--- src/rtl/add32_arbiter.sv ---
// Two-requester round-robin arbiter in front of a 32-bit adder built from one
// 16-bit ripple adder used in two passes (low half, then high half with carry).

module ripple_adder #(
  parameter int W = 16
) (
  input  logic [W-1:0] a,
  input  logic [W-1:0] b,
  input  logic         cin,
  output logic [W-1:0] s,
  output logic         cout
);

  logic carry;

  always_comb begin
    s     = '0;
    carry = cin;
    for (int i = 0; i < W; i++) begin
      s[i]  = a[i] ^ b[i] ^ carry;
      carry = (a[i] & b[i]) | (carry & (a[i] ^ b[i]));
    end
    cout = carry;
  end

endmodule

module add32_arbiter #(
  parameter int RR_START = 0
) (
  input  logic        Clk,
  input  logic        Reset,
  input  logic        req0_valid,
  output logic        req0_ready,
  input  logic [31:0] req0_a,
  input  logic [31:0] req0_b,
  input  logic        req1_valid,
  output logic        req1_ready,
  input  logic [31:0] req1_a,
  input  logic [31:0] req1_b,
  output logic        rsp_valid,
  input  logic        rsp_ready,
  output logic [31:0] rsp_sum,
  output logic        rsp_cout,
  output logic        rsp_id
);

  typedef enum logic [1:0] {IDLE, LO, HI, RESP} state_t;

  state_t      state;
  state_t      state_nxt;
  logic        ptr;
  logic        grant_any;
  logic        grant_id;
  logic        accept;
  logic [31:0] a_q;
  logic [31:0] b_q;
  logic        carry_q;
  logic [15:0] add_a;
  logic [15:0] add_b;
  logic [15:0] add_s;
  logic        add_cin;
  logic        add_cout;

  // A lone requester wins outright; the pointer only breaks ties.
  always_comb begin
    grant_any = req0_valid | req1_valid;
    grant_id  = (req0_valid & req1_valid) ? ptr : req1_valid;
  end

  always_comb begin
    state_nxt  = state;
    req0_ready = 1'b0;
    req1_ready = 1'b0;
    accept     = 1'b0;
    rsp_valid  = 1'b0;
    add_a      = a_q[15:0];
    add_b      = b_q[15:0];
    add_cin    = 1'b0;
    case (state)
      IDLE: begin
        if (grant_any && !Reset) begin
          accept     = 1'b1;
          req0_ready = ~grant_id;
          req1_ready = grant_id;
          state_nxt  = LO;
        end
      end
      LO: state_nxt = HI;
      HI: begin
        add_a     = a_q[31:16];
        add_b     = b_q[31:16];
        add_cin   = carry_q;
        state_nxt = RESP;
      end
      RESP: begin
        rsp_valid = 1'b1;
        if (rsp_ready) state_nxt = IDLE;
      end
      default: state_nxt = IDLE;
    endcase
  end

  ripple_adder #(.W(16)) u_adder (
    .a    (add_a),
    .b    (add_b),
    .cin  (add_cin),
    .s    (add_s),
    .cout (add_cout)
  );

  always_ff @(posedge Clk or posedge Reset) begin
    if (Reset) begin
      state    <= IDLE;
      ptr      <= (RR_START != 0);
      carry_q  <= 1'b0;
      rsp_sum  <= '0;
      rsp_cout <= 1'b0;
      rsp_id   <= 1'b0;
    end else begin
      state <= state_nxt;
      if (accept) begin
        ptr    <= ~grant_id;
        rsp_id <= grant_id;
      end
      if (state == LO) begin
        rsp_sum[15:0] <= add_s;
        carry_q       <= add_cout;
      end
      if (state == HI) begin
        rsp_sum[31:16] <= add_s;
        rsp_cout       <= add_cout;
      end
    end
  end

  // Operands are captured once at acceptance so later port changes cannot leak in.
  always_ff @(posedge Clk) begin
    if (accept) begin
      a_q <= grant_id ? req1_a : req0_a;
      b_q <= grant_id ? req1_b : req0_b;
    end
  end

endmodule

--- config.mk ---
export PLATFORM = ihp-sg13g2
export DESIGN_NAME = add32_arbiter
export DESIGN_NICKNAME = d
export VERILOG_FILES = /design/src/rtl/add32_arbiter.sv
export SDC_FILE = /design/constraint.sdc
export NUM_CORES = 1
export LEC_CHECK = 0
export BUFFER_PORTS_ARGS = -buffer_cell sg13g2_buf_4
export CAP_MARGIN = 20
export CORE_ASPECT_RATIO = 0.8
export CORE_MARGIN = 20
export CORE_UTILIZATION = 35
export DETAILED_ROUTE_END_ITERATION = 8
export SLEW_MARGIN = 10
export SYNTH_ARGS = -nofsm -noshare
export SYNTH_HDL_FRONTEND = slang
export SYNTH_SLANG_ARGS = --single-unit
export TNS_END_PERCENT = 20
--- constraint.sdc ---
create_clock -name Clk -period 2.51 [get_ports Clk]
set_clock_uncertainty 0.15 [all_clocks]
set_input_delay 0.251 -clock Clk [delete_from_list [all_inputs] [get_ports Clk]]
set_output_delay 0.251 -clock Clk [all_outputs]
set_load 0.03 [all_outputs]
==> results of run 1 <==
==> per-layer routing <==
layer   up-vias  global-route usage  part of all wire  wire length (um)
Metal3       18               0.138              0.51             12500
Metal1     2925                   -                 -                 -
Metal4        0                   0            0.0053               129
Metal5        -                   0                 0                 0
Metal2     2206               0.153              0.48             11900
==> flip-flops by register name (all words and copies together) (netlist names) <==
register,count
carry_q,1
rsp_cout,1
state,2
a_q,32
b_q,32
ptr,1
rsp_id,1
rsp_sum,32
==> area by class of cell <==
class | instances | area, um^2
tie cells | 64 | 464
multi-input cells | 535 | 5100
clock buffers | 17 | 749
repair buffers | 254 | 3190
inverters | 6 | 32.7
flip-flops and latches | 102 | 5000
clock inverters | 10 | 54.4
fillers | 1751 | 14700
==> report_power, final <==
| part | total [uW] | switching, uW | internal (uW) |
|---|---|---|---|
| Sequential | 3810 | 471 | 3330 |
| Clock | 1450 | 485 | 966 |
| Combinational | 3650 | 2020 | 1620 |
| Total | 8910 | 2980 | 5920 |
==> path summary, 6_finish.rpt <==
check                                start           to  slack, ns  cells after the start
worst max-delay path              state[0]  rsp_sum[31]       0.19                     11
worst min-delay path             req0_a[1]       a_q[1]       0.01                      3
worst max register to register    state[0]  rsp_sum[31]       0.19                     11
worst min register to register  rsp_sum[8]   rsp_sum[8]       0.13                      2
max in group asynchronous            Reset  rsp_sum[19]       1.54                      4
min in group asynchronous            Reset     rsp_cout       0.17                      2
==> kinds of logic after synthesis <==
logic type / Yosys count / synth area share
xor+xnor: 50 / 0.0689
compound gates: 200 / 0.177
simple gates: 271 / 0.214
mux: 14 / 0.0241
buf+inv: 52 / 0.0410
flops: 102 / 0.474
other cells: 1 / 0.000689
==> timing repair <==
action / in CTS / in global routing
endpoints found under the setup margin: 0 / 4
hold buffers: 4 / 8
setup buffers: 0 / 0
resized for setup: 0 / 1
hold endpoints to repair: 4 / 8
==> through the flow <==
step	instances	total power (uW)
2_1_floorplan	753	6340
3_3_place_gp	949	7460
3_5_place_dp	949	7500
4_1_cts	980	8980
5_1_grt	988	9530
6_report	988	8910
==> Yosys cell counts, types with 14 or more instances <==
cell type and count:
xnor2_1 27, o21ai_1 47, mux2_1 14, nor2_1 84, nand2_1 64, a21oi_1 137
xor2_1 23, nand3_1 16, dfrbpq_1 102, buf_1 40, and2_1 75
==> placed cells by master, fill, tap and decap left out, types with 4 or more instances in the layout <==
| master | count |
|---|---|
| buf_4 | 169 |
| a21oi_1 | 137 |
| dfrbpq_1 | 102 |
| nor2_1 | 84 |
| and2_1 | 75 |
| buf_1 | 68 |
| nand2_1 | 64 |
| tiehi | 64 |
| o21ai_1 | 47 |
| xnor2_1 | 27 |
| xor2_1 | 23 |
| nand3_1 | 16 |
| inv_1 | 16 |
| buf_16 | 16 |
| mux2_1 | 14 |
| dlygate4sd3_1 | 12 |
| a22oi_1 | 6 |
| nand2b_1 | 6 |
| a21o_1 | 5 |
| nor2b_1 | 5 |
| buf_2 | 5 |
| or3_1 | 4 |
==> critical path: cells and delay by family, from the launching register on <==
family,cells,cell delay (ns)
compound gates,5,0.90
mux,1,0.23
simple gates,4,0.50
buf+inv,1,0.19
flops,1,0.23
==> impl_metrics.yaml, run 1 <==
setup_path:
  arrival_ns: 2.35
  endpoint_kind: "flop"
  worst_path_max_delay_cell: "a21o_1"
  crit_type: "reg2reg"
  critPathRequiredTime_ns: 2.53
  cp_common_cell: "o21ai_1"
  start_kind: "flop"
  crit_chain: "nand2b_2 > buf_1 > mux2_1 > and4_1 > a221oi_1 > o21ai_1 > o21ai_1 > a21o_1 > a21oi_2 > or4_1 > nand4_1"
  critical_path_peak_fanout: 8
  max_stage_delay_ns: 0.27
timing:
  timing.hold.ws_ns: 0.0138
  report.final.setup_viol: 0
  drv_slew: 0
  relSlewSlack: 0.875
  fin_crit_ns: 2.32
  fin_ws_ns: 0.187
  drv_fanout: 1
  tns_ns: 0
  layout_worst_path_cycle_share: 0.925
  hold_viol_final: 0
  worstMarginPinSlew_ns: 0.314
  rsz0062_at_grt: "false"
  fmax_mhz: 431
logic_synthesis:
  synthDistinctLibCells: 33
  synth_warnings: 1
  synthTopCellsByArea: "dfrbpq_1 (47%), a21oi_1 (12%), and2_1 (6.5%), nor2_1 (5.8%), nand2_1 (4.4%)"
  synth_top_area_cell: "dfrbpq_1"
  syn_area_um2: 10500
  yosys_most_used_dff: "dfrbpq_1"
  yosysSeqAreaShare: 0.474
  syn_inst: 690
  synth_top_area_share: 0.474
  syn_area_per_cell_um2: 15.3
  synth_seq_cells: 102
clock_network:
  clk_latency_ns: 0.30
  h-tree-depth: 4
  cts_max_path_buffers: 2
  cts_tree: "done"
  cts_root_buf: "buf_8"
  numCtsBuffers: 17
  cts_sinks: 102
  clkSlewWorstSetupHoldPaths_ns: 0.03
final_layout:
  design_area_um2: 14600
  layout.nets: 1113
  n_antenna_cell: 0
  drive_gt1_frac: 0.199
  area_delta_synth_final_pct: 38.4
  utilization: 0.499
grt:
  grt_pass1_vias: 5652
  antenna_found_initial: 0
  grt_use_total: 0.0725
  grt_max_degree: 17
  grt_pass1_wl_um: 37500
  gr-total-overflow: 0
job:
  maxCapViolCount: 0
worst_hold_path:
  min_path_type: "in2reg"
floorplan:
  chipHeight_um: 195
  nWellTaps: 0
  die_x_um: 234
  dieArea_um2: 45700
  initial_utilization: 0.360
  rows: 40
  ios: 170
  coreArea_um2: 29200
placed_design:
  dpl_cell_area_um2: 13600
  portBuffers: 169
  dpl.hpwl_um: 20700
  gp_congestion: 0.567
  pre_cts_ws_ns: 0.185
run_status:
  violations: "fanout limit"
  status: "complete, but fails checks"
pwr:
  ir_worst_vdd_mv: 9.87
  powerDensity_nw_per_um2: 610
  leakage_uw: 1.01
drt:
  via_per_inst: 5.21
  dr.pass1.iters: 4
  first_iter_violations: 142
  route.detailed.drc: 0
  drt_wl_total_um: 24500
  wl_per_cell_um: 24.8
  ant_nets: 0
  via_count: 5149
(Power assumes the default switching activity.)
==> run 2, diff against run 1 <==
--- a/config.mk
+++ b/config.mk
@@ -11,6 +11,7 @@
 export CORE_MARGIN = 20
 export CORE_UTILIZATION = 35
 export DETAILED_ROUTE_END_ITERATION = 8
+export RECOVER_POWER = 25
 export SLEW_MARGIN = 10
 export SYNTH_ARGS = -nofsm -noshare
 export SYNTH_HDL_FRONTEND = slang
==> run 2 against run 1 <==
Against the previous run: the flow still finishes with violations (fanout limit); final area shrank 0.15%; sequential share of layout area grew 0.051 points; die area is the same; fmax is essentially flat; via count is essentially flat; register-to-register slack is essentially flat; wire length is essentially flat; final cell count is the same; clock power is essentially flat.
==> impl_metrics.yaml, run 2 (synthesis gave the netlist of run 1 again) <==
grt:
  antenna_found_initial: 0
  grt_use_total: 0.0725
  gr-total-overflow: 0
  grt_max_degree: 17
  grt_pass1_wl_um: 37500
  grt_pass1_vias: 5652
setup_path:
  rrSetupSlack_ns: 0.19
  cp_common_cell: "o21ai_1"
  crit_family: "compound AO/OA/AOI/OAI gates"
  r2r-end: "rsp_sum[31]"
  critical_path_peak_fanout: 8
  reg2regPathDepth: 11
  start_kind: "flop"
  critPathRequiredTime_ns: 2.54
  worst_path_max_delay_cell: "a21o_1"
  crit_chain: "nand2b_2 > buf_1 > mux2_1 > and4_1 > a221oi_1 > o21ai_1 > o21ai_1 > a21o_1 > a21oi_2 > or4_1 > nand4_1"
  crit_type: "reg2reg"
  endpoint_kind: "flop"
  crit_buf_inv: 1
  arrival_ns: 2.35
  r2r_start: "state[0]"
  max_stage_delay_ns: 0.27
placed_design:
  dpl_cell_area_um2: 13600
  portBuffers: 169
  gp_congestion: 0.567
  dpl.hpwl_um: 20700
  pre_cts_ws_ns: 0.185
floorplan:
  nWellTaps: 0
  die_x_um: 234
  ios: 170
  rows: 40
  dieArea_um2: 45700
  coreArea_um2: 29200
  initial_utilization: 0.360
  chipHeight_um: 195
final_layout:
  utilization: 0.498
  layout_common_cells: "buf_4 (164), a21oi_1 (137), dfrbpq_1 (102)"
  drive_gt1_frac: 0.194
  fillers: 1753
  area_delta_synth_final_pct: 38.2
  design_area_um2: 14600
  n_antenna_cell: 0
  layout.nets: 1113
  final_common_cell: "buf_4"
  reg_top3: "a_q: 32 flops, b_q: 32 flops, rsp_sum: 32 flops"
drt:
  via_count: 5154
  dr.pass1.iters: 4
  maxUsedRoutingLayer: "Metal4"
  wl_per_cell_um: 24.9
  ant_nets: 0
  route.detailed.drc: 0
  drt_wl_total_um: 24600
  via_per_inst: 5.22
  metal4_length_um: 136
  wl_metal3_um: 12500
  wl_metal2_um: 11900
  first_iter_violations: 141
pwr:
  leakage_uw: 1.01
  powerDensity_nw_per_um2: 610
  total_power_uw: 8890
  ir_worst_vdd_mv: 9.87
worst_hold_path:
  min_path_type: "in2reg"
  hold_path_end: "a_q[1]"
  hold_path_startpoint: "req0_a[1]"
  min_path_cells: 3
clock_network:
  postCtsSetupBuffers: 0
  cts_max_path_buffers: 2
  clkSlewWorstSetupHoldPaths_ns: 0.03
  cts_root_buf: "buf_8"
  numCtsBuffers: 17
  h-tree-depth: 4
  clk_latency_ns: 0.30
  cts_sinks: 102
  cts_tree: "done"
run_status:
  status: "complete, but fails checks"
  violations: "fanout limit"
timing:
  hold_viol_final: 0
  layout_worst_path_cycle_share: 0.925
  worstMarginPinSlew_ns: 0.314
  fin_ws_ns: 0.189
  tns_ns: 0
  drv_slew: 0
  relSlewSlack: 0.875
  fmax_mhz: 431
  rsz0062_at_grt: "false"
  fin_crit_ns: 2.32
  report.final.setup_viol: 0
  drv_fanout: 1
job:
  maxCapViolCount: 0
-- run 2: cell types whose count changed in the layout (fill, tap and decap cells not counted) --
cell / change
buf_1: +3
buf_4: -5
dlygate4sd2_1: +2
-- run 2: per-stage QoR --
stage	hold slack, ns	std cells
after floorplan	0.130	753
after global placement	0.127	949
after detailed placement	0.129	949
after CTS	0.00154	980
after global routing	0.00346	988
final	0.0138	988
-- run 2: worst register-to-register path: stages, from the launching register on --
cell	delay, ns
dfrbpq_1	0.23
nand2b_2	0.14
buf_1	0.19
mux2_1	0.23
and4_1	0.12
a221oi_1	0.19
o21ai_1	0.17
o21ai_1	0.15
a21o_1	0.27
a21oi_2	0.12
or4_1	0.19
nand4_1	0.05
-- run 2: power breakdown --
| part | internal (uW) | switching [uW] |
|---|---|---|
| registers | 3330 | 469 |
| clock network | 966 | 484 |
| logic | 1610 | 2030 |
| total | 5910 | 2980 |
-- run 2: repair_timing --
| action | in CTS | in global routing |
|---|---|---|
| endpoints found under the setup margin | 0 | 4 |
| hold buffers | 4 | 8 |
| hold endpoints to repair | 4 | 8 |
| resized for setup | 0 | 1 |
-- run 2: how the worst max path moves through the flow --
stage | slack [ns] | depth (start not counted) | endpoint | startpoint
finish | 0.19 | 11 | rsp_sum[31] | state[0]
global route | 0.003 | 11 | rsp_sum[31] | state[0]
CTS | 0.18 | 12 | rsp_sum[31] | state[0]
detailed placement | 0.18 | 12 | rsp_sum[31] | state[0]
global placement | 0.23 | 11 | rsp_sum[31] | state[0]
floorplan | 0.50 | 14 | rsp_sum[31] | state[0]
-- run 2: area by class of cell --
class	count	area (um^2)	share of cell area
sequential	102	5000	0.343
inverter	6	32.7	0.00224
timing repair buffer	254	3170	0.217
clock inverter	10	54.4	0.00374
clock buffer	17	749	0.0514
tie	64	464	0.0319
multi-input combinational	535	5100	0.350
-- run 2: per-layer routing --
layer | up-vias | global-route usage
Metal5 | - | 0
Metal4 | 0 | 0
Metal3 | 20 | 0.138
Metal2 | 2209 | 0.153
Metal1 | 2925 | -
==> run 3, diff against run 2 <==
--- a/config.mk
+++ b/config.mk
@@ -11,9 +11,12 @@
 export CORE_MARGIN = 20
 export CORE_UTILIZATION = 35
 export DETAILED_ROUTE_END_ITERATION = 8
+export MAX_ROUTING_LAYER = Metal4
+export PLACE_DENSITY_LB_ADDON = 0.2
 export RECOVER_POWER = 25
 export SLEW_MARGIN = 10
 export SYNTH_ARGS = -nofsm -noshare
 export SYNTH_HDL_FRONTEND = slang
+export SYNTH_HIERARCHICAL = 1
 export SYNTH_SLANG_ARGS = --single-unit
 export TNS_END_PERCENT = 20
==> run 3 against run 2 <==
Against the previous run: the flow still finishes with violations (fanout limit); global-route usage rose by 2.1 points; critical endpoint is now rsp_sum[14]; final cell count decreased by 22%; highest routed layer unchanged; register-to-register slack got worse by 0.14 ns.
==> impl_metrics.yaml, run 3 <==
final_layout:
  reg_top3: "a_q: 32 flops, b_q: 32 flops, rsp_sum: 32 flops"
  layout_common_cells: "mux2_1 (185), buf_4 (160), dfrbpq_1 (102)"
  n_antenna_cell: 0
  seqCellArea_um2: 5000
  multi_input_area_um2: 5200
  final_common_cell: "mux2_1"
  fillers: 1658
  layout.nets: 900
  drive_gt1_frac: 0.266
  utilization: 0.484
  area_delta_synth_final_pct: 32.5
grt:
  grt_pass1_vias: 4862
  gr-total-overflow: 0
  grt_max_degree: 17
  antenna_found_initial: 0
  grt_pass1_wl_um: 35400
  grt_use_total: 0.0934
drt:
  ant_nets: 0
  drt_wl_total_um: 23500
  dr.pass1.iters: 4
  via_per_inst: 5.49
  first_iter_violations: 155
  via_count: 4256
  route.detailed.drc: 0
  wl_per_cell_um: 30.4
timing:
  report.final.setup_viol: 0
  layout_worst_path_cycle_share: 0.979
  worstMarginPinSlew_ns: 0.492
  fin_ws_ns: 0.0538
  hold_viol_final: 0
  drv_slew: 0
  relSlewSlack: 0.804
  fmax_mhz: 407
  drv_fanout: 1
  fin_crit_ns: 2.46
  rsz0062_at_grt: "true"
logic_synthesis:
  synth_top_area_cell: "dfrbpq_1"
  synth_warnings: 4
  synth_seq_cells: 102
  synth_top_area_share: 0.462
  syn_inst: 492
  synthDistinctLibCells: 39
  yosysMostFrequentCell: "mux2_1"
  syn_area_um2: 10800
  yosysSeqAreaShare: 0.462
  synth_common_cells: "mux2_1 (187), dfrbpq_1 (102), xnor2_1 (20), a21oi_1 (19), nor2_1 (14)"
  yosys_most_used_dff: "dfrbpq_1"
  synthTopCellsByArea: "dfrbpq_1 (46%), mux2_1 (31%), xnor2_1 (2.7%), buf_16 (2.1%), buf_8 (2.0%)"
  syn_area_per_cell_um2: 22.0
clock_network:
  cts_max_path_buffers: 2
  clk_latency_ns: 0.29
  numCtsBuffers: 17
  cts_root_buf: "buf_8"
  h-tree-depth: 4
  clkSlewWorstSetupHoldPaths_ns: 0.03
  cts_tree: "done"
  cts_sinks: 102
placed_design:
  dpl.hpwl_um: 20100
  gp_congestion: 0.713
  pre_cts_ws_ns: -0.0174
  portBuffers: 169
floorplan:
  dieArea_um2: 46600
  coreArea_um2: 29600
  rows: 40
  initial_utilization: 0.365
  ios: 170
  nWellTaps: 0
  chipHeight_um: 197
  die_x_um: 236
setup_path:
  endpoint_kind: "flop"
  critical_path_peak_fanout: 8
  arrival_ns: 2.48
  start_kind: "flop"
  crit_type: "reg2reg"
  critPathRequiredTime_ns: 2.54
run_status:
  violations: "fanout limit"
  status: "complete, but fails checks"
job:
  maxCapViolCount: 0
worst_hold_path:
  min_path_type: "in2reg"
==> run 3: cell types whose count changed in the layout (fill, tap and decap cells not counted), moves of 7 or more <==
cell | previous run | this run
o21ai_1 | 47 | 13
nor2_1 | 84 | 14
a21oi_1 | 137 | 18
mux2_2 | 0 | 8
nand2_1 | 64 | 11
and2_1 | 75 | 10
xor2_1 | 23 | 11
xnor2_1 | 27 | 20
buf_1 | 71 | 53
nand3_1 | 16 | 8
dlygate4sd3_1 | 12 | 0
mux2_1 | 14 | 185
==> run 3: final timing paths <==
path,from,end,slack [ns],depth (start not counted)
setup / recovery,state[0],rsp_sum[14],0.05,15
hold / removal,Reset,state[0],0.06,3
setup reg to reg,state[0],rsp_sum[14],0.05,15
hold reg to reg,ptr,ptr,0.14,2
max in group asynchronous,Reset,rsp_sum[2],1.47,4
min in group asynchronous,Reset,rsp_sum[3],0.21,2
==> run 3: timing repair <==
action	in CTS	in global routing
endpoints found under the setup margin	4	15
pin swaps	5	11
setup buffers	1	3
hold buffers	0	0
gates resized for setup	1	10
==> run 3: routing by layer <==
layer   part of all wire  track usage  vias up  wire length (um)
Metal5                 0            -        -                 0
Metal1                 -            -     2335                 -
Metal3              0.48        0.117       43             11300
Metal2              0.51        0.157     1878             11900
Metal4             0.013            0        0               297
==> run 3: cell families after synthesis <==
family	synth area share
compound gates	0.0472
xor+xnor	0.0416
buf+inv	0.0586
flops	0.462
mux	0.325
other cells	0.000671
simple gates	0.0646
==> run 3: layout make-up <==
cell class	count	area share
multi-input cells	350	0.363
clock inverters	10	0.00380
repair buffers	221	0.195
clock buffers	17	0.0523
tie cells	64	0.0324
inverters	11	0.00431
flip-flops and latches	102	0.349
==> run 3: stage by stage <==
stage	setup TNS, ns	cells	instance area [um^2]	hold slack, ns
2_1_floorplan	0	555	11300	0.122
3_3_place_gp	0	745	13500	0.130
3_5_place_dp	-0.0343	745	13500	0.135
4_1_cts	0	773	14400	0.0164
5_1_grt	-0.788	775	14300	0.0678
6_report	0	775	14300	0.0643
==> run 3: worst max-delay path, cell delays in order (launching register included) <==
cell and delay, ns:
dfrbpq_1 0.17, nand2b_2 0.12, buf_8 0.10, mux2_1 0.16
a21o_2 0.13, nand3_1 0.10, a221oi_1 0.28, a21oi_1 0.13
a221oi_1 0.22, nor2_1 0.11, a22oi_1 0.15, buf_1 0.12
a21o_1 0.10, o21ai_1 0.05, xnor2_1 0.12, mux2_1 0.12
Power of run 3 is not shown: default switching activity piles up to over one toggle a cycle in this logic, so the estimate is an artifact.
